[src/rtl/hpu_seq_ctrl_pkg.sv]
// Shared types and constants for the HPU phase sequencer.
package hpu_seq_ctrl_pkg;

  // Sequencer states; the encoding is visible to software through state_o.
  typedef enum logic [2:0] {
    IDLE  = 3'd0,
    GEN   = 3'd1,
    RUN   = 3'd2,
    DRAIN = 3'd3,
    DONE  = 3'd4
  } state_t;

  // Bit positions inside the sticky error vector.
  localparam int ERR_CMD = 0;
  localparam int ERR_CFG = 1;
  localparam int ERR_TMO = 2;

  // Default widths.
  localparam int unsigned HPU_ITEM_W = 16;
  localparam int unsigned HPU_ADDR_W = 20;
  localparam int unsigned HPU_CYC_W  = 32;
  localparam int unsigned HPU_TMO_W  = 24;

endpackage

[src/rtl/hpu_seq_ctrl_if.sv]
// Command/config/status bundle between the register block and the sequencer.
interface hpu_seq_ctrl_if
  import hpu_seq_ctrl_pkg::*;
#(
  parameter int unsigned ITEM_W = HPU_ITEM_W,
  parameter int unsigned ADDR_W = HPU_ADDR_W,
  parameter int unsigned CYC_W  = HPU_CYC_W
) ();

  logic              cmd_gen;
  logic              cmd_run;
  logic              cmd_abort;
  logic              clr_err;
  logic [ITEM_W-1:0] cfg_items;
  logic [ADDR_W-1:0] cfg_addr_i;
  logic [ADDR_W-1:0] cfg_addr_j;
  logic              get_fin;
  logic              out_fire;
  logic              out_last;

  logic              gen;
  logic              run;
  logic [ITEM_W-1:0] item_a;
  logic [ADDR_W-1:0] addr_i;
  logic [ADDR_W-1:0] addr_j;
  logic [2:0]        state_o;
  logic              mem_valid;
  logic              done;
  logic [2:0]        err;
  logic [CYC_W-1:0]  run_cycles;

  // Register-block / stream side.
  modport master (
    output cmd_gen, cmd_run, cmd_abort, clr_err,
    output cfg_items, cfg_addr_i, cfg_addr_j,
    output get_fin, out_fire, out_last,
    input  gen, run, item_a, addr_i, addr_j, state_o,
    input  mem_valid, done, err, run_cycles
  );

  // Sequencer side.
  modport slave (
    input  cmd_gen, cmd_run, cmd_abort, clr_err,
    input  cfg_items, cfg_addr_i, cfg_addr_j,
    input  get_fin, out_fire, out_last,
    output gen, run, item_a, addr_i, addr_j, state_o,
    output mem_valid, done, err, run_cycles
  );

endinterface

[src/rtl/hpu_seq_ctrl_wdog.sv]
// RUN/DRAIN watchdog: saturating cycle counter with synchronous clear.
module hpu_seq_wdog #(
  parameter int unsigned TMO_W = 24
) (
  input  logic clk,
  input  logic rst,
  input  logic clr,
  input  logic en,
  output logic expired
);

  // expired flags the cycle that is the (2**TMO_W-1)-th enabled cycle, so the
  // sequencer leaves RUN/DRAIN after exactly that many cycles.
  localparam logic [TMO_W-1:0] LAST = {{(TMO_W-1){1'b1}}, 1'b0};

  logic [TMO_W-1:0] cnt;

  // Count enabled cycles, holding at all-ones.
  always_ff @(posedge clk) begin
    if (rst || clr) begin
      cnt <= '0;
    end else if (en && (cnt != '1)) begin
      cnt <= cnt + TMO_W'(1);
    end
  end

  assign expired = en && (cnt >= LAST);

endmodule

[src/rtl/hpu_seq_ctrl.sv]
// HPU phase sequencer: item generation -> encode run -> stream drain.
module hpu_seq_ctrl
  import hpu_seq_ctrl_pkg::*;
#(
  parameter int unsigned ITEM_W = HPU_ITEM_W,
  parameter int unsigned ADDR_W = HPU_ADDR_W,
  parameter int unsigned CYC_W  = HPU_CYC_W,
  parameter int unsigned TMO_W  = HPU_TMO_W
) (
  input logic           clk,
  input logic           rst,
  hpu_seq_ctrl_if.slave bus
);

  state_t            state;
  logic              gen_q;
  logic              run_q;
  logic [ITEM_W-1:0] item_a_q;
  logic [ITEM_W-1:0] items_q;
  logic [ADDR_W-1:0] addr_i_q;
  logic [ADDR_W-1:0] addr_j_q;
  logic              mem_valid_q;
  logic              done_q;
  logic [2:0]        err_q;
  logic [CYC_W-1:0]  run_cycles_q;

  logic [2:0]        err_set;
  logic              run_start;
  logic              wdog_en;
  logic              wdog_expired;
  logic              fire_last;

  assign fire_last = bus.out_fire && bus.out_last;
  assign wdog_en   = (state == RUN) || (state == DRAIN);

  // Run acceptance and error sources for this cycle.
  always_comb begin
    run_start = 1'b0;
    err_set   = '0;
    if ((state != IDLE) && (bus.cmd_gen || bus.cmd_run)) begin
      err_set[ERR_CMD] = 1'b1;
    end
    if ((state == IDLE) && !bus.cmd_abort) begin
      if (bus.cmd_gen && bus.cmd_run) begin
        err_set[ERR_CMD] = 1'b1;
      end
      if (bus.cmd_gen && (bus.cfg_items == '0)) begin
        err_set[ERR_CFG] = 1'b1;
      end
      if (!bus.cmd_gen && bus.cmd_run) begin
        if (!mem_valid_q || (bus.cfg_addr_j > bus.cfg_addr_i)) begin
          err_set[ERR_CFG] = 1'b1;
        end else begin
          run_start = 1'b1;
        end
      end
    end
    if (wdog_expired && !bus.cmd_abort) begin
      err_set[ERR_TMO] = 1'b1;
    end
  end

  hpu_seq_wdog #(
    .TMO_W (TMO_W)
  ) u_wdog (
    .clk     (clk),
    .rst     (rst),
    .clr     (run_start),
    .en      (wdog_en),
    .expired (wdog_expired)
  );

  // Phase FSM with all outputs registered.
  always_ff @(posedge clk) begin
    if (rst) begin
      state        <= IDLE;
      gen_q        <= 1'b0;
      run_q        <= 1'b0;
      item_a_q     <= '0;
      items_q      <= '0;
      addr_i_q     <= '0;
      addr_j_q     <= '0;
      mem_valid_q  <= 1'b0;
      done_q       <= 1'b0;
      err_q        <= '0;
      run_cycles_q <= '0;
    end else begin
      done_q <= 1'b0;
      // Clear first, then OR in new errors so a same-cycle error survives clr_err.
      err_q  <= (bus.clr_err ? 3'b000 : err_q) | err_set;
      if (bus.cmd_abort) begin
        if (state == GEN) begin
          mem_valid_q <= 1'b0;
        end
        gen_q <= 1'b0;
        run_q <= 1'b0;
        state <= IDLE;
      end else begin
        case (state)
          IDLE: begin
            if (bus.cmd_gen) begin
              if (bus.cfg_items != '0) begin
                items_q     <= bus.cfg_items;
                item_a_q    <= '0;
                mem_valid_q <= 1'b0;
                gen_q       <= 1'b1;
                state       <= GEN;
              end
            end else if (run_start) begin
              addr_i_q     <= bus.cfg_addr_i;
              addr_j_q     <= bus.cfg_addr_j;
              run_cycles_q <= '0;
              run_q        <= 1'b1;
              state        <= RUN;
            end
          end
          GEN: begin
            if (item_a_q == (items_q - ITEM_W'(1))) begin
              gen_q       <= 1'b0;
              mem_valid_q <= 1'b1;
              state       <= IDLE;
            end else begin
              item_a_q <= item_a_q + ITEM_W'(1);
            end
          end
          RUN, DRAIN: begin
            if (run_cycles_q != '1) begin
              run_cycles_q <= run_cycles_q + CYC_W'(1);
            end
            if (wdog_expired) begin
              run_q <= 1'b0;
              state <= IDLE;
            end else if (((state == RUN) && bus.get_fin && fire_last) ||
                         ((state == DRAIN) && fire_last)) begin
              run_q  <= 1'b0;
              done_q <= 1'b1;
              state  <= DONE;
            end else if ((state == RUN) && bus.get_fin) begin
              state <= DRAIN;
            end
          end
          DONE: begin
            state <= IDLE;
          end
          default: begin
            gen_q <= 1'b0;
            run_q <= 1'b0;
            state <= IDLE;
          end
        endcase
      end
    end
  end

  assign bus.gen        = gen_q;
  assign bus.run        = run_q;
  assign bus.item_a     = item_a_q;
  assign bus.addr_i     = addr_i_q;
  assign bus.addr_j     = addr_j_q;
  assign bus.state_o    = state;
  assign bus.mem_valid  = mem_valid_q;
  assign bus.done       = done_q;
  assign bus.err        = err_q;
  assign bus.run_cycles = run_cycles_q;

endmodule

[src/flat_wrapper.sv]
// flat-port wrapper written by rule: the top's interface ports become plain ports
module hpu_seq_ctrl_flat import hpu_seq_ctrl_pkg::*;
#(
  parameter int unsigned ITEM_W = HPU_ITEM_W,
  parameter int unsigned ADDR_W = HPU_ADDR_W,
  parameter int unsigned CYC_W  = HPU_CYC_W,
  parameter int unsigned TMO_W  = HPU_TMO_W
)
  (clk, rst, bus_cmd_gen, bus_cmd_run, bus_cmd_abort, bus_clr_err, bus_cfg_items, bus_cfg_addr_i, bus_cfg_addr_j, bus_get_fin, bus_out_fire, bus_out_last, bus_gen, bus_run, bus_item_a, bus_addr_i, bus_addr_j, bus_state_o, bus_mem_valid, bus_done, bus_err, bus_run_cycles);
  hpu_seq_ctrl_if #(.ITEM_W(ITEM_W), .ADDR_W(ADDR_W), .CYC_W(CYC_W)) bus_i ();
  input logic clk;
  input logic rst;
  input wire logic [$bits(bus_i.cmd_gen)-1:0] bus_cmd_gen;
  input wire logic [$bits(bus_i.cmd_run)-1:0] bus_cmd_run;
  input wire logic [$bits(bus_i.cmd_abort)-1:0] bus_cmd_abort;
  input wire logic [$bits(bus_i.clr_err)-1:0] bus_clr_err;
  input wire logic [$bits(bus_i.cfg_items)-1:0] bus_cfg_items;
  input wire logic [$bits(bus_i.cfg_addr_i)-1:0] bus_cfg_addr_i;
  input wire logic [$bits(bus_i.cfg_addr_j)-1:0] bus_cfg_addr_j;
  input wire logic [$bits(bus_i.get_fin)-1:0] bus_get_fin;
  input wire logic [$bits(bus_i.out_fire)-1:0] bus_out_fire;
  input wire logic [$bits(bus_i.out_last)-1:0] bus_out_last;
  output wire logic [$bits(bus_i.gen)-1:0] bus_gen;
  output wire logic [$bits(bus_i.run)-1:0] bus_run;
  output wire logic [$bits(bus_i.item_a)-1:0] bus_item_a;
  output wire logic [$bits(bus_i.addr_i)-1:0] bus_addr_i;
  output wire logic [$bits(bus_i.addr_j)-1:0] bus_addr_j;
  output wire logic [$bits(bus_i.state_o)-1:0] bus_state_o;
  output wire logic [$bits(bus_i.mem_valid)-1:0] bus_mem_valid;
  output wire logic [$bits(bus_i.done)-1:0] bus_done;
  output wire logic [$bits(bus_i.err)-1:0] bus_err;
  output wire logic [$bits(bus_i.run_cycles)-1:0] bus_run_cycles;
  assign bus_i.cmd_gen = bus_cmd_gen;
  assign bus_i.cmd_run = bus_cmd_run;
  assign bus_i.cmd_abort = bus_cmd_abort;
  assign bus_i.clr_err = bus_clr_err;
  assign bus_i.cfg_items = bus_cfg_items;
  assign bus_i.cfg_addr_i = bus_cfg_addr_i;
  assign bus_i.cfg_addr_j = bus_cfg_addr_j;
  assign bus_i.get_fin = bus_get_fin;
  assign bus_i.out_fire = bus_out_fire;
  assign bus_i.out_last = bus_out_last;
  assign bus_gen = bus_i.gen;
  assign bus_run = bus_i.run;
  assign bus_item_a = bus_i.item_a;
  assign bus_addr_i = bus_i.addr_i;
  assign bus_addr_j = bus_i.addr_j;
  assign bus_state_o = bus_i.state_o;
  assign bus_mem_valid = bus_i.mem_valid;
  assign bus_done = bus_i.done;
  assign bus_err = bus_i.err;
  assign bus_run_cycles = bus_i.run_cycles;
  hpu_seq_ctrl #(.ITEM_W(ITEM_W), .ADDR_W(ADDR_W), .CYC_W(CYC_W), .TMO_W(TMO_W)) u_core (.clk(clk), .rst(rst), .bus(bus_i));
endmodule
[config.mk]
export PLATFORM = asap7
export DESIGN_NAME = hpu_seq_ctrl_flat
export DESIGN_NICKNAME = d
export VERILOG_FILES = /design/src/rtl/hpu_seq_ctrl_pkg.sv /design/src/rtl/hpu_seq_ctrl_if.sv /design/src/rtl/hpu_seq_ctrl_wdog.sv /design/src/rtl/hpu_seq_ctrl.sv /design/src/flat_wrapper.sv
export SDC_FILE = /design/constraint.sdc
export NUM_CORES = 1
export LEC_CHECK = 0
export BUFFER_PORTS_ARGS = -buffer_cell BUFx4_ASAP7_75t_R
export CORE_MARGIN = 2
export CORE_UTILIZATION = 40
export CORNER = TC
export CTS_BUF_LIST = BUFx4_ASAP7_75t_R
export CTS_CLUSTER_SIZE = 14
export DETAILED_ROUTE_END_ITERATION = 7
export GPL_ROUTABILITY_DRIVEN = 0
export PLACE_DENSITY_LB_ADDON = 0.1
export SETUP_SLACK_MARGIN = 30.0
export SYNTH_ARGS = -nofsm -noshare
export SYNTH_HDL_FRONTEND = slang
export SYNTH_SLANG_ARGS = --single-unit
[constraint.sdc]
# times in ps, capacitances in fF
create_clock -name clk -period 650 [get_ports clk]
set_input_delay 65 -clock clk [delete_from_list [all_inputs] [get_ports clk]]
set_output_delay 65 -clock clk [all_outputs]
set_load 0.5 [all_outputs]
[asap7_excerpts/config.mk]
# From asap7/config.mk (excerpt)
# The design's config.mk overrides what is set with ?=.
export DONT_USE_CELLS          = *x1p*_ASAP7* *xp*_ASAP7*
export DONT_USE_CELLS          += SDF* ICG*
export MIN_ROUTING_LAYER       ?= M2
export MIN_CLK_ROUTING_LAYER   ?= M4
export MAX_ROUTING_LAYER       ?= M7
[asap7_excerpts/tech.lef]
# From asap7/lef/asap7_tech_1x_201209.lef (excerpt)
LAYER M2
  TYPE ROUTING ;
  DIRECTION HORIZONTAL ;
  WIDTH 0.018 ;
  PITCH 0.045 0.036 ;
END M2
LAYER M3
  TYPE ROUTING ;
  DIRECTION VERTICAL ;
  PITCH 0.036 ;
  WIDTH 0.018 ;
END M3
LAYER M4
  TYPE ROUTING ;
  DIRECTION HORIZONTAL ;
  PITCH 0.048 ;
  WIDTH 0.024 ;
END M4
LAYER M5
  TYPE ROUTING ;
  DIRECTION VERTICAL ;
  PITCH 0.048 ;
  WIDTH 0.024 ;
END M5
LAYER M6
  TYPE ROUTING ;
  DIRECTION HORIZONTAL ;
  PITCH 0.064 ;
  WIDTH 0.032 ;
END M6
LAYER M7
  TYPE ROUTING ;
  DIRECTION VERTICAL ;
  PITCH 0.064 ;
  WIDTH 0.032 ;
  TYPE ROUTING ;
  DIRECTION VERTICAL ;
END M7
# From asap7/lef/asap7sc7p5t_28_R_1x_220121a.lef (excerpt)
SITE asap7sc7p5t
  CLASS CORE ;
  SIZE 0.054 BY 0.270 ;
END asap7sc7p5t
[asap7_excerpts/setRC.tcl]
# From asap7/setRC.tcl (excerpt)
# Resistance in kohm and capacitance in fF, per um of wire. Final timing uses extracted values instead.
set_layer_rc -layer M2 -resistance 4.62311E-02 -capacitance 1.84542E-01
set_layer_rc -layer M3 -resistance 3.63251E-02 -capacitance 1.53955E-01
set_layer_rc -layer M4 -resistance 2.03083E-02 -capacitance 1.89434E-01
set_layer_rc -layer M5 -resistance 1.93005E-02 -capacitance 1.71593E-01
set_layer_rc -layer M6 -resistance 1.18619E-02 -capacitance 1.76146E-01
set_layer_rc -layer M7 -resistance 1.25311E-02 -capacitance 1.47030E-01
set_wire_rc -signal -resistance 3.23151E-02 -capacitance 1.73323E-01
set_wire_rc -clock -resistance 5.13971E-02 -capacitance 1.44549E-01
[asap7_excerpts/cells.lib]
/* Excerpt of the cell library that the flow read, with its values unchanged. Cells: for some kinds
   of gate, the type with the most instances after synthesis (run 1). Some cells of the worst setup
   path after synthesis (run 1) are included. Some of that path's arcs have their delay table, with
   only the index points near the path's slews and loads. Of an arc's conditions, only those that
   set its delay on the path are kept. All files have the units and conditions of the first.
   Everything else is left out. */
/* asap7/lib/NLDM/asap7sc7p5t_INVBUF_RVT_TT_nldm_220122.lib.gz */
library (asap7sc7p5t_INVBUF_RVT_TT_nldm_211120) {
  delay_model : table_lookup;
  capacitive_load_unit (1,ff);
  leakage_power_unit : "1pW";
  time_unit : "1ps";
  voltage_unit : "1V";
  input_threshold_pct_fall : 50;
  input_threshold_pct_rise : 50;
  nom_temperature : 25;
  nom_voltage : 0.7;
  output_threshold_pct_fall : 50;
  output_threshold_pct_rise : 50;
  slew_lower_threshold_pct_fall : 10;
  slew_lower_threshold_pct_rise : 10;
  slew_upper_threshold_pct_fall : 90;
  slew_upper_threshold_pct_rise : 90;
  operating_conditions (PVT_0P7V_25C) {
    process : 1;
    temperature : 25;
    voltage : 0.7;
  }
  lu_table_template (delay_template_7x7_x1) {
    variable_1 : input_net_transition;
    variable_2 : total_output_net_capacitance;
  }
  cell (BUFx12f_ASAP7_75t_R) {
    area : 0.26244;
    pin (Y) {
      direction : output;
      function : "A";
      timing () {
        related_pin : "A";
        timing_sense : positive_unate;
        timing_type : combinational;
        cell_rise (delay_template_7x7_x1) {
          index_1 ("10, 20");
          index_2 ("5.76, 11.52");
          values ( \
            "16.961, 19.547", \
            "20.194, 22.7676" \
          );
        }
      }
    }
    pin (A) {
      direction : input;
      capacitance : 2.34288;
    }
  }
  cell (INVx1_ASAP7_75t_R) {
    area : 0.04374;
    leakage_power () {
      value : 51.1588;
    }
    pin (Y) {
      direction : output;
      function : "!A";
    }
    pin (A) {
      direction : input;
      capacitance : 0.619928;
    }
  }
}
/* asap7/lib/NLDM/asap7sc7p5t_OA_RVT_TT_nldm_211120.lib.gz */
library (asap7sc7p5t_OA_RVT_TT_nldm_211120) {
  lu_table_template (delay_template_7x7_x1) {
    variable_1 : input_net_transition;
    variable_2 : total_output_net_capacitance;
  }
  cell (OA31x2_ASAP7_75t_R) {
    area : 0.2187;
    pin (Y) {
      direction : output;
      function : "(A1 * B1) + (A2 * B1) + (A3 * B1)";
      timing () {
        related_pin : "B1";
        timing_sense : positive_unate;
        timing_type : combinational;
        when : "(A1 * !A2 * !A3)";
        cell_rise (delay_template_7x7_x1) {
          index_1 ("20, 40");
          index_2 ("2.88, 5.76, 11.52");
          values ( \
            "35.6605, 42.4149, 54.5222", \
            "40.287, 47.0183, 59.1363" \
          );
        }
      }
    }
    pin (A1) {
      direction : input;
      capacitance : 0.881756;
    }
    pin (A2) {
      direction : input;
      capacitance : 0.886317;
    }
    pin (A3) {
      direction : input;
      capacitance : 1.06364;
    }
    pin (B1) {
      direction : input;
      capacitance : 0.5018;
    }
  }
}
/* asap7/lib/NLDM/asap7sc7p5t_SEQ_RVT_TT_nldm_220123.lib */
library (asap7sc7p5t_SEQ_RVT_TT_nldm_220123) {
  lu_table_template (delay_template_7x7) {
    variable_1 : input_net_transition;
    variable_2 : total_output_net_capacitance;
  }
  cell (DFFHQNx1_ASAP7_75t_R) {
    area : 0.2916;
    leakage_power () {
      value : 229.737;
    }
    pin (QN) {
      direction : output;
      function : "IQN";
      timing () {
        related_pin : "CLK";
        timing_sense : non_unate;
        timing_type : rising_edge;
        cell_fall (delay_template_7x7) {
          index_1 ("5, 10");
          index_2 ("0.72, 1.44, 2.88");
          values ( \
            "45.3965, 50.6291, 58.9449", \
            "47.1353, 52.3665, 60.6831" \
          );
        }
      }
    }
    pin (CLK) {
      direction : input;
      capacitance : 0.474736;
    }
    pin (D) {
      direction : input;
      capacitance : 0.558822;
    }
    ff (IQN,IQNN) {
      clocked_on : "CLK";
      next_state : "!D";
    }
  }
}
/* asap7/lib/NLDM/asap7sc7p5t_SIMPLE_RVT_TT_nldm_211120.lib.gz */
library (asap7sc7p5t_SIMPLE_RVT_TT_nldm_211120) {
  lu_table_template (delay_template_7x7_x1) {
    variable_1 : input_net_transition;
    variable_2 : total_output_net_capacitance;
  }
  cell (AND2x4_ASAP7_75t_R) {
    area : 0.1458;
    pin (Y) {
      direction : output;
      function : "(A * B)";
      timing () {
        related_pin : "B";
        timing_sense : positive_unate;
        timing_type : combinational;
        cell_rise (delay_template_7x7_x1) {
          index_1 ("10, 20, 40");
          index_2 ("2.88, 5.76, 11.52");
          values ( \
            "20.1789, 23.7591, 30.0405", \
            "23.3771, 26.9482, 33.2286", \
            "28.2726, 31.9331, 38.3142" \
          );
        }
      }
    }
    pin (A) {
      direction : input;
      capacitance : 1.02282;
    }
    pin (B) {
      direction : input;
      capacitance : 0.986417;
    }
  }
  cell (NAND2x1_ASAP7_75t_R) {
    area : 0.08748;
    leakage_power () {
      value : 91.2355;
    }
    pin (Y) {
      direction : output;
      function : "(!A) + (!B)";
    }
    pin (A) {
      direction : input;
      capacitance : 0.990183;
    }
    pin (B) {
      direction : input;
      capacitance : 0.990331;
    }
  }
  cell (OR4x1_ASAP7_75t_R) {
    area : 0.10206;
    pin (Y) {
      direction : output;
      function : "(A) + (B) + (C) + (D)";
      timing () {
        related_pin : "A";
        timing_sense : positive_unate;
        timing_type : combinational;
        cell_fall (delay_template_7x7_x1) {
          index_1 ("5, 10, 20");
          index_2 ("0.72, 1.44, 2.88");
          values ( \
            "31.7586, 35.8419, 42.4204", \
            "32.5444, 36.6141, 43.2247", \
            "34.8746, 38.9533, 45.5377" \
          );
        }
      }
    }
    pin (A) {
      direction : input;
      capacitance : 0.596175;
    }
    pin (B) {
      direction : input;
      capacitance : 0.551855;
    }
    pin (C) {
      direction : input;
      capacitance : 0.547777;
    }
    pin (D) {
      direction : input;
      capacitance : 0.567232;
    }
  }
}
* The excerpt's cells in the synthesized netlist (run 1)
** Instances and area
- INVx1 :: count 145, area of all instances 6.342 um^2
- DFFHQNx1 :: count 138, area of all instances 40.241 um^2
- NAND2x1 :: count 94, area of all instances 8.223 um^2
- OR4x1 :: count 39, area of all instances 3.980 um^2
- BUFx12f :: count 1, area of all instances 0.262 um^2
- OA31x2 :: count 1, area of all instances 0.219 um^2
- AND2x4 :: count 1, area of all instances 0.146 um^2
- types not in the excerpt (32) :: count 488, area of all instances 52.561 um^2
- all cells :: count 907, area of all instances 111.974 um^2

* Cell delays on the worst setup path before layout (run 1)
No wires, ideal clock.
** Launch
- Kind :: register to register
- Launch clock arrival :: 0.0 ps
** Arcs
- DFFHQNx1 :: pins CLK->QN, transitions rise->fall, input transition 0.0 ps, fanout 1, output load 1.20 fF, cell delay 47.2 ps
- BUFx6f :: pins A->Y, transitions fall->fall, input transition 22.9 ps, fanout 8, output load 5.53 fF, cell delay 24.2 ps
- OR4x1 :: pins A->Y, transitions fall->fall, input transition 11.3 ps, fanout 5, output load 2.87 fF, cell delay 43.5 ps
- OR4x1 :: pins D->Y, transitions fall->fall, input transition 28.8 ps, fanout 4, output load 2.64 fF, cell delay 50.6 ps
- OR4x1 :: pins C->Y, transitions fall->fall, input transition 27.3 ps, fanout 7, output load 3.72 fF, cell delay 54.3 ps
- OR5x1 :: pins C->Y, transitions fall->fall, input transition 34.2 ps, fanout 3, output load 2.68 fF, cell delay 59.7 ps
- NAND3x1 :: pins C->Y, transitions fall->rise, input transition 30.2 ps, fanout 3, output load 1.58 fF, cell delay 27.1 ps
- OA31x2 :: pins B1->Y, transitions rise->rise, input transition 30.1 ps, fanout 2, output load 3.02 fF, cell delay 38.3 ps
- AND2x4 :: pins B->Y, transitions rise->rise, input transition 20.4 ps, fanout 2, output load 1.83 fF, cell delay 22.2 ps
- BUFx6f :: pins A->Y, transitions rise->rise, input transition 9.8 ps, fanout 10, output load 7.21 fF, cell delay 19.8 ps
- BUFx12f :: pins A->Y, transitions rise->rise, input transition 14.9 ps, fanout 10, output load 7.20 fF, cell delay 19.2 ps
- OA21x2 :: pins A1->Y, transitions rise->rise, input transition 10.6 ps, fanout 1, output load 0.55 fF, cell delay 20.5 ps
- OA21x2 :: pins A1->Y, transitions rise->rise, input transition 8.7 ps, fanout 1, output load 0.56 fF, cell delay 19.9 ps
** At the end point
- Arrival :: 446.4 ps
- Data required time :: 632.0 ps
- Path slack :: 185.6 ps

==> reports/qor.txt, run 1 <==
status - finished clean
core box area - 274 um^2
DR iter-0 viols - 231
CP Class - flop to flop
pwr dens - 3790 nW/um^2
CTS tree - done
vias in the first global route - 7991
Critical Path AT - 571 ps
slowest stage cell, crit path - DFFHQNx1
area delta synth->final - 18.8%
VDD IR max - 1.71 mV
synthesized flop and latch total - 138
Max Cap Viol - 0
DR DRC count - 0
Final Instance Area - 133 um^2
Hold Fails Final Rpt - 0
CP Data Required Time - 714 ps
Reg clk slew, reported paths - 26 ps
grt total ovfl - 0
Routed wire per std cell - 2.34 um
CP Depth - 9
share of cells above drive strength 1 - 0.373
vias per inst - 7.27
commonest cells in the netlist - INVx1, DFFHQNx1, NAND2x1
Hold WC Path Type - input pin to flop
CP dominant cell by count - OR4x1
most area-consuming cells after synthesis - DFFHQNx1, NAND2x1, OA211x2, INVx1, AND3x1
IO Pins - 163
GRT Util Overall - 0.0763
CP Capture Type - flop
Die Height - 20.7 um
most numerous cell in the Yosys netlist - INVx1
post-synthesis sequential area ratio - 0.359
CTS resizes - 0
type of origin of the critical path - flop
top_reg_cell synth - DFFHQNx1
Worst Max-Slew Pin Slew - 172 ps
post-synth top area share - 0.359
number of routed nets with antenna violations - 0
Die W - 20.7 um
Reg2Reg Depth - 9
Gate Count Post-Synth - 907
TritonCTS Buffers - 17
DIE AREA - 430 um^2
# nets final - 1113
worst hold path depth - 3
max-slew violations - 0
WL final - 2770 um
hpwl dp - 2110 um
achievable frequency - 1970 MHz
global-route wire length before repair - 4260 um
crit-path max cell delay - 80 ps
Post-Syn Nets - 972
Tcrit/Tclk final - 0.780
Final min period - 507 ps
biggest area consumer among synthesized cells - DFFHQNx1
Yosys cell types - 39
worst-skew pair later-pin latency - 78 ps
IO Port Bufs - 162
M4 wire len - 267 um
# hold bufs at CTS - 0
M2 Routed Length - 1060 um
WL M3 - 1280 um
starting density of the core - 0.409
Buf/Inv on CP - 0
H-tree depth - 4
Post-CTS Repair Setup Buffers - 0
CTS Buffer Depth - 2
Crit Path Max Fanout - 29
# fillers - 1491
DR pass1 iterations - 4
slew margin rel. - 0.462
row count - 61
Clock Sink Count - 138
worst path cell trace - OR4x1, OR4x1, OR4x1, OR5x1, NAND3x1, OA31x2, AND2x4, OR5x1, AND3x1
Inserted Diodes - 0
placed inst area - 129 um^2
maximum number of pins on one net before global-route repair - 49
Synth Cell Area - 112 um^2
clock root cell - BUFx4
Post-synth ARST share - 0
Final setup viols - 0
leakage power - 132 nW
YS warnings - 1
setup TNS - 0 ps
fin util - 0.485
Setup Skew - 6.30 ps
Synth Area per Inst - 0.123 um^2
crit-path leading delay family - simple AND/OR/NAND/NOR gates
via count - 8606
RSZ-0062 raised after global routing - false
-- cells in the final DEF (no fill, tap or decap), types with 3 or more instances in the layout --
cell type	netlist	routed
INVx3	0	3
NAND3x1	4	4
BUFx3	2	5
INVx5	0	6
OR5x1	10	10
CKINVDCx5p33	0	4
AO221x1	6	6
XOR2x2	11	11
AOI221x1	5	5
OAI21x1	10	10
OA22x2	3	3
AO21x1	26	26
DFFHQNx1	138	138
AND4x1	13	13
NAND2x1	94	94
OR4x1	39	39
BUFx4	0	180
NOR2x1	23	23
AOI22x1	4	4
OA21x2	35	35
AOI21x1	5	5
AND2x2	15	15
XNOR2x2	30	30
AO32x1	12	12
AND5x1	11	11
OA221x2	4	4
INVx1	145	144
OR3x1	50	50
AND3x1	60	60
OR2x2	24	24
AO22x1	8	8
OA211x2	66	66
-- cell families (layout without fill, tap and decap cells) --
kind of cell,count (synthesis),in the layout,share of synthesized area
flops,138,138,0.359
buf+inv,191,345,0.0898
xor+xnor,41,41,0.0587
simple gates,346,346,0.287
compound gates,191,191,0.205
-- worst paths after layout --
path                                 start                        end  slack, ps
setup / recovery  u_core.bus.run_cycles[0]  u_core.bus.run_cycles[23]        143
hold / removal                 bus_clr_err          u_core.bus.err[2]         22
setup reg to reg  u_core.bus.run_cycles[0]  u_core.bus.run_cycles[23]        143
hold reg to reg      u_core.u_wdog.cnt[23]      u_core.u_wdog.cnt[23]         55
-- routing by layer --
| layer | GRT usage | share of wire | vias to the layer above |
|---|---|---|---|
| M1 | - | - | 3442 |
| M2 | 0.164 | 0.38 | 4587 |
| M3 | 0.146 | 0.46 | 446 |
| M4 | 0.0336 | 0.096 | 127 |
| M5 | 0.0305 | 0.058 | 4 |
| M6 | 0 | 0 | 0 |
| M7 | 0 | 0 | - |
-- final cells by class --
class,count,area (um^2),area share
repair buffers,168,17.1,0.129
well taps,122,3.56,0.0268
flip-flops and latches,138,40.2,0.303
inverters,145,6.36,0.0478
multi-input cells,578,61.7,0.464
clock buffers,18,1.84,0.0138
clock inverters,14,2.20,0.0166
-- sequential cells by signal (all words and copies together) (netlist names) --
register               count
u_core.bus.addr_j         20
u_core.bus.run_cycles     32
u_core.u_wdog.cnt         24
u_core.items_q            16
u_core.bus.item_a         16
u_core.bus.err             3
u_core.bus.gen             1
u_core.bus.done            1
u_core.bus.run             1
u_core.bus.state_o         3
u_core.bus.mem_valid       1
u_core.bus.addr_i         20
-- stage by stage --
step / setup WS (ps) / power, mW / hold WS [ps] / cells
6_report: 143 / 0.504 / 22.1 / 1183
4_1_cts: 149 / 0.508 / 20.2 / 1183
3_3_place_gp: 158 / 0.344 / 55.4 / 1151
5_1_grt: 129 / 0.519 / 15.9 / 1183
2_1_floorplan: 186 / 0.324 / 50.5 / 907
3_5_place_dp: 150 / 0.343 / 55.6 / 1151
-- where the power goes --
part / total (mW) / internal (mW) / switching [mW]
logic: 0.0739 / 0.0397 / 0.0341
registers: 0.259 / 0.254 / 0.00460
clock network: 0.172 / 0.0623 / 0.110
-- worst min-delay path, stage by stage --
cell,delay [ps]
BUFx4,21
OA21x2,20
NOR2x1,8
Note: power is estimated with default switching activity, not from simulation.
==> run 2, diff against run 1 <==
Settings changed: ABC_AREA set to 1.
Clock period 650 ps to 425 ps, I/O delays scaled along.
==> run 2 against run 1 <==
Non-clock buffer count increased by 127. Critical path depth increased by 6. Setup slack got worse by 110 ps. Register-to-register slack got worse by 110 ps. Wire length increased by 18%. Global-route usage increased by 0.16 points. Synthesized cell count increased by 31%. Clock-buffer cell count decreased by 1. Largest power group unchanged.
==> reports/qor.txt, run 2 <==
commonest cells in the netlist - INVx1, NAND2x1, DFFHQNx1 (was INVx1, DFFHQNx1, NAND2x1)
Critical Path AT - 466 ps (was 571 ps)
hpwl dp - 2490 um (was 2110 um)
# nets final - 1518 (was 1113)
combinational share of power - 0.270 (was 0.147)
WL final - 3280 um (was 2770 um)
XOR/XNOR share of the synthesized area - 0.0717 (was 0.0587)
CTS tree - done (unchanged)
RSZ-0062 raised after global routing - true (was false)
Synth Cell Area - 139 um^2 (was 112 um^2)
TritonCTS Buffers - 17 (unchanged)
M4 wire len - 299 um (was 267 um)
top_reg_cell synth - DFFHQNx1 (unchanged)
M2 Routed Length - 1300 um (was 1060 um)
synthesized flop and latch total - 138 (unchanged)
largest family of logic cells by synthesized area - simple AND/OR/NAND/NOR gates (unchanged)
GRT Util Overall - 0.0778 (was 0.0763)
NetSw - 291 uW (was 148 uW)
clock root cell - BUFx4 (unchanged)
fraction of power consumed by sequential logic - 0.452 (was 0.513)
Clock power frac - 0.277 (was 0.341)
most numerous cell in the Yosys netlist - INVx1 (unchanged)
achievable frequency - 2550 MHz (was 1970 MHz)
IO Port Bufs - 162 (unchanged)
Yosys cell types - 34 (was 39)
most area-consuming cells after synthesis - DFFHQNx1, AOI21x1, NAND2x1, OAI21x1, INVx1 (was DFFHQNx1, NAND2x1, OA211x2, INVx1, AND3x1)
Worst Max-Slew Pin Slew - 112 ps (was 172 ps)
type of origin of the critical path - flop (unchanged)
area delta synth->final - 23.6% (was 18.8%)
R2R Path Start - u_core.items_q[1] (was u_core.bus.run_cycles[0])
grt total ovfl - 0 (unchanged)
FF/Latch Area - 40.2 um^2 (unchanged)
Routed wire per std cell - 2.05 um (was 2.34 um)
pwr dens - 5070 nW/um^2 (was 3790 nW/um^2)
CP Data Required Time - 499 ps (was 714 ps)
global-route wire length before repair - 5130 um (was 4260 um)
status - finished clean (unchanged)
biggest area consumer among synthesized cells - DFFHQNx1 (unchanged)
maximum number of pins on one net before global-route repair - 43 (was 49)
max-slew violations - 0 (unchanged)
Tcrit/Tclk final - 0.923 (was 0.780)
Clock Sink Count - 138 (unchanged)
most common cell after layout, fill and taps aside - INVx1 (was BUFx4)
Inserted Diodes - 0 (unchanged)
Reg clk slew, reported paths - 26 ps (about the same)
IO Pins - 163 (unchanged)
core box area - 340 um^2 (was 274 um^2)
Setup Skew - 5.40 ps (was 6.30 ps)
number of routed nets with antenna violations - 0 (unchanged)
via count - 10500 (was 8606)
Non-Filler Instances - 1602 (was 1183)
DR DRC count - 0 (unchanged)
post-synthesis sequential area ratio - 0.290 (was 0.359)
Max Cap Viol - 0 (unchanged)
Die W - 22.6 um (was 20.7 um)
sw frac - 0.335 (was 0.294)
Post-synth ARST share - 0 (unchanged)
Gate Count Post-Synth - 1187 (was 907)
Hold WC Path Type - input pin to flop (unchanged)
CP Class - flop to flop (unchanged)
Hold Startpoint - bus_cfg_addr_j[1] (was bus_clr_err)
post-synthesis compound-gate area fraction - 0.248 (was 0.205)
CTS Buffer Depth - 2 (unchanged)
Cell Int Power - 578 uW (was 356 uW)
VDD IR max - 1.98 mV (was 1.71 mV)
Final setup viols - 0 (unchanged)
worst-skew pair later-pin latency - 78 ps (about the same)
YS warnings - 1 (unchanged)
Post-Syn Nets - 1252 (was 972)
Overall Power - 870 uW (was 504 uW)
Crit Path Max Fanout - 7 (was 29)
Final min period - 392 ps (was 507 ps)
WL M3 - 1570 um (was 1280 um)
footprint of the multi-input gates - 87.1 um^2 (was 61.7 um^2)
vias per inst - 6.55 (was 7.27)
Die Height - 22.6 um (was 20.7 um)
Hold Fails Final Rpt - 0 (unchanged)
max reg flops - 32 (unchanged)
row count - 68 (was 61)
DR pass1 iterations - 2 (was 4)
vias in the first global route - 9980 (was 7991)
Synth Area per Inst - 0.117 um^2 (was 0.123 um^2)
Critical Path Start - u_core.items_q[1] (was u_core.bus.run_cycles[0])
setup TNS - 0 ps (unchanged)
placed cells - 1474 (was 1151)
synthesized-area fraction occupied by adder cells - 0.00473 (was 0)
share of cells above drive strength 1 - 0.346 (was 0.373)
most frequent cells in the layout - INVx1, BUFx4, DFFHQNx1, NAND2x1, AOI21x1 (was BUFx4, INVx1, DFFHQNx1, NAND2x1, OA211x2)
post-synth top area share - 0.290 (was 0.359)
CP Capture Type - flop (unchanged)
post-synthesis simple-gate area fraction - 0.293 (was 0.287)
starting density of the core - 0.408 (was 0.409)
slew margin rel. - 0.650 (was 0.462)
DR iter-0 viols - 140 (was 231)
# fillers - 1865 (was 1491)
leakage power - 166 nW (was 132 nW)
DIE AREA - 512 um^2 (was 430 um^2)
H-tree depth - 4 (unchanged)
run 2: changes by cell type after synthesis, moves of 16 or more:
cell / previous run / this run
XNOR2x2: 30 / 13
OR4x1: 39 / 11
NAND3x1: 4 / 25
AO21x1: 26 / 56
OA211x2: 66 / 18
OR2x2: 24 / 6
AOI21x1: 5 / 120
OR3x1: 50 / 9
NOR3x1: 1 / 17
XOR2x2: 11 / 49
NAND2x1: 94 / 144
NOR2x1: 23 / 101
INVx1: 145 / 208
OAI21x1: 10 / 80
run 2: what timing repair did:
item,in CTS,in global routing
gates cloned,0,3
endpoints found under the hold margin,57,1
setup buffers,11,24
hold buffers,57,1
resized for setup,2,14
endpoints found under the setup margin,15,46
pin swaps,6,22
run 2: final cells by class:
type                    instances  share of cell area
clock inverters                15             0.00638
flip-flops and latches        138               0.235
repair buffers                295               0.164
clock buffers                  17              0.0101
multi-input cells             792               0.508
inverters                     209              0.0538
well taps                     136              0.0231
run 2: critical path, cell delays in order (launching register included):
cell and delay [ps]:
DFFHQNx1 64, NAND2x2 23, NOR2x2 19, NAND2x2 28, NOR2x2 24, NAND3x2 29, NOR2x1 22, INVx2 17
NAND2x1 11, NAND2x1 14, NOR3x1 19, NAND2x1 17, OAI21x1 28, BUFx6f 37, OAI21x1 17, NOR2x1 13
run 2: cell families after synthesis:
kind of cell             after synthesis
XOR/XNOR                              62
AO/OA/AOI/OAI                        308
adder cells (fa/ha/maj)                5
buffers and inverters                257
flip-flops                           138
AND/OR/NAND/NOR                      417
run 2: power by group through the flow:
stage	sequential, mW	clock [mW]	combinational [mW]
after global placement	0.410	0	0.213
after global routing	0.394	0.259	0.247
final	0.394	0.241	0.235
after floorplan	0.411	0	0.167
after CTS	0.394	0.246	0.227
after detailed placement	0.410	0	0.213
run 2: routing by layer:
metal / up-vias / part of all wire / GRT usage
M1: 4353 / - / -
M2: 5661 / 0.40 / 0.164
M3: 374 / 0.48 / 0.156
M4: 103 / 0.091 / 0.0389
M5: 0 / 0.035 / 0.0197
M6: 0 / 0 / 0
M7: - / 0 / 0
run 2: stage by stage:
step | hold slack (ps) | setup slack [ps] | util | area, um^2
floorplan | 47.1 | 14.9 | - | 140
global placement | 53.0 | 12.2 | 0.472 | 160
detailed placement | 53.1 | 9.69 | 0.472 | 160
CTS | 0.566 | 30.0 | 0.495 | 168
global route | 1.23 | 16.5 | 0.504 | 171
finish | 8.20 | 32.7 | 0.504 | 171
run 2: final timing paths:
kind                            to  slack, ps  cells after the start
min reg2reg  u_core.bus.addr_j[18]         53                      1
max           u_core.bus.item_a[3]         33                     15
max reg2reg   u_core.bus.item_a[3]         33                     15
min           u_core.bus.addr_j[1]          8                      4
==> run 3, diff against run 2 <==
Settings changed: BUFFER_PORTS_ARGS -buffer_cell BUFx4_ASAP7_75t_R to not set, DONT_BUFFER_PORTS set to 1.
==> run 3 against run 2 <==
The flow now finishes with violations (hold timing). Via count decreased by 1.5%. Global-route usage increased by 0.22 points. Die area unchanged. Utilization decreased by 2.0 points. Clock skew increased by 0.95 ps. Sequential power about the same. Sequential cell count unchanged. Hold slack got worse by 20 ps. Wire length increased by 3.9%. Final area decreased by 3.9%. Register-to-register slack about the same. Highest routed layer unchanged.
==> reports/qor.txt, run 3 (synthesis results as in run 2) <==
max-slew violations - 0 (unchanged)
achievable frequency - 2550 MHz (about the same)
Critical Path AT - 456 ps (was 466 ps)
row count - 68 (unchanged)
status - finished with violations (was finished clean)
setup TNS - 0 ps (unchanged)
starting density of the core - 0.408 (unchanged)
slew margin rel. - 0.594 (was 0.650)
R2R Path Start - u_core.items_q[1] (unchanged)
Overall Power - 858 uW (was 870 uW)
IO Port Bufs - 0 (was 162)
worst-skew pair later-pin latency - 79 ps (was 78 ps)
clock root cell - BUFx4 (unchanged)
Die Height - 22.6 um (unchanged)
RSZ-0062 raised after global routing - true (unchanged)
Routed wire per std cell - 2.18 um (was 2.05 um)
Clock Sink Count - 138 (unchanged)
CP Data Required Time - 488 ps (was 499 ps)
r2r endpoint - u_core.bus.item_a[8] (was u_core.bus.item_a[3])
Non-Filler Instances - 1562 (was 1602)
most common cell after layout, fill and taps aside - INVx1 (unchanged)
Inserted Diodes - 0 (unchanged)
Crit Path Max Fanout - 7 (unchanged)
max reg flops - 32 (unchanged)
core box area - 340 um^2 (unchanged)
CP Capture Point - u_core.bus.item_a[8] (was u_core.bus.item_a[3])
Setup Skew - 6.36 ps (was 5.40 ps)
Final Instance Area - 165 um^2 (was 171 um^2)
DR pass1 iterations - 4 (was 2)
Hold Fails Final Rpt - 1 (was 0)
grt total ovfl - 0 (unchanged)
placed cells - 1305 (was 1474)
Reg2Reg Setup Slack - 32 ps (was 33 ps)
WL M3 - 1580 um (was 1570 um)
CTS tree - done (unchanged)
pwr dens - 5200 nW/um^2 (was 5070 nW/um^2)
DIE AREA - 512 um^2 (unchanged)
Hold WC Path Type - input pin to flop (unchanged)
WL final - 3410 um (was 3280 um)
hpwl dp - 2420 um (was 2490 um)
Reg clk slew, reported paths - 26 ps (about the same)
crit-path max cell delay - 64 ps (about the same)
worst path cell trace - NAND2x2, NOR2x2, NAND2x2, NOR2x2, BUFx3, XOR2x2, OR3x1, NOR2x1, NAND2x1, OAI21x1, BUFx10, BUFx12f, NAND2x2, AOI21x1 (was NAND2x2, NOR2x2, NAND2x2, NOR2x2, NAND3x2, NOR2x1, INVx2, NAND2x1, NAND2x1, NOR3x1, NAND2x1, OAI21x1, BUFx6f, OAI21x1, NOR2x1)
Critical Path Start - u_core.items_q[1] (unchanged)
leakage power - 150 nW (was 166 nW)
CP Class - flop to flop (unchanged)
global-route wire length before repair - 5180 um (was 5130 um)
Final setup viols - 0 (unchanged)
failing checks - hold timing
IO Pins - 163 (unchanged)
CP dominant cell by count - NAND2x2 (was NAND2x1)
placed inst area - 143 um^2 (was 160 um^2)
vias in the first global route - 9891 (was 9980)
Final min period - 393 ps (was 392 ps)
Max Cap Viol - 0 (unchanged)
GRT Util Overall - 0.0800 (was 0.0778)
hold_ws - -11.8 ps (was 8.20 ps)
maximum number of pins on one net before global-route repair - 76 (was 43)
M2 Routed Length - 1300 um (about the same)
Reg2Reg Depth - 14 (was 15)
number of routed nets with antenna violations - 0 (unchanged)
CTS Buffer Depth - 2 (unchanged)
Tcrit/Tclk final - 0.924 (was 0.923)
most frequent cells in the layout - INVx1, BUFx2, DFFHQNx1, NAND2x1, AOI21x1 (was INVx1, BUFx4, DFFHQNx1, NAND2x1, AOI21x1)
# nets final - 1479 (was 1518)
share of cells above drive strength 1 - 0.336 (was 0.346)
via count - 10300 (was 10500)
TritonCTS Buffers - 17 (unchanged)
VDD IR max - 1.65 mV (was 1.98 mV)
M4 wire len - 361 um (was 299 um)
slowest stage cell, crit path - DFFHQNx1 (unchanged)
Worst Max-Slew Pin Slew - 130 ps (was 112 ps)
area delta synth->final - 18.8% (was 23.6%)
CP Capture Type - flop (unchanged)
# fillers - 1918 (was 1865)
H-tree depth - 4 (unchanged)
DR DRC count - 0 (unchanged)
vias per inst - 6.61 (was 6.55)
DR iter-0 viols - 116 (was 140)
type of origin of the critical path - flop (unchanged)
Die W - 22.6 um (unchanged)
[run 3: changes by cell type in the layout (fill, tap and decap cells not counted), sizes merged]
| cell | previous run | this run |
|---|---|---|
| BUF | 312 | 275 |
| INV | 224 | 221 |
[run 3: worst max-delay path: cells and delay by family (launching register included)]
family	cells	cell delay [ps]
AOI/OAI and AO/OA	2	33
xor gates and xnor gates	1	32
DFF	1	64
buffers and inverters	3	79
and+or+nand+nor	8	163
[run 3: how the worst min path moves through the flow]
stage | slack [ps] | to | startpoint | cells past startpoint
2_1_floorplan | 47 | u_core.bus.addr_i[19] | bus_cfg_addr_i[19] | 2
3_3_place_gp | 48 | u_core.bus.addr_j[7] | bus_cfg_addr_j[7] | 2
3_5_place_dp | 48 | u_core.bus.addr_j[1] | bus_cfg_addr_j[1] | 2
4_1_cts | -37 | u_core.bus.run_cycles[3] | rst | 1
5_1_grt | -17 | u_core.bus.mem_valid | rst | 2
6_report | -12 | u_core.bus.mem_valid | rst | 2
[run 3: layout make-up]
cell class | count | area [um^2] | share of cell area
clock inverters | 12 | 0.787 | 0.00478
multi-input cells | 792 | 87.8 | 0.533
clock buffers | 19 | 1.94 | 0.0118
flip-flops and latches | 138 | 40.3 | 0.244
repair buffers | 256 | 20.8 | 0.126
well taps | 136 | 3.97 | 0.0241
inverters | 209 | 9.26 | 0.0562
[run 3: metal layers]
metal  track usage  share of wire
M5          0.0267          0.048
M2           0.165           0.38
M6               0              0
M7               0              0
M4          0.0429           0.11
M3           0.157           0.46
[run 3: timing repair]
| item | 4_1_cts | 5_1_grt |
|---|---|---|
| endpoints found under the setup margin | 46 | 50 |
| pin swaps | 4 | 23 |
| setup buffers | 16 | 18 |
| hold buffers | 173 | 15 |
| endpoints found under the hold margin | 108 | 39 |
| resized for setup | 12 | 31 |
| gates cloned | 2 | 2 |
[run 3: metrics by stage]
| stage | hold WS (ps) | setup WS [ps] | util |
|---|---|---|---|
| final | -11.8 | 32.3 | 0.485 |
| after global routing | -16.7 | 18.9 | 0.485 |
| after CTS | -37.4 | 28.4 | 0.472 |
| after detailed placement | 48.4 | 3.87 | 0.420 |
| after global placement | 48.2 | 5.42 | 0.420 |
| after floorplan | 47.1 | 14.9 | - |
[run 3: power by group]
group	total, mW	switching, mW	leakage (nW)	internal, mW
combinational	0.229	0.127	116	0.101
clock	0.236	0.148	3.04	0.0882
sequential	0.393	0.00451	30.4	0.389
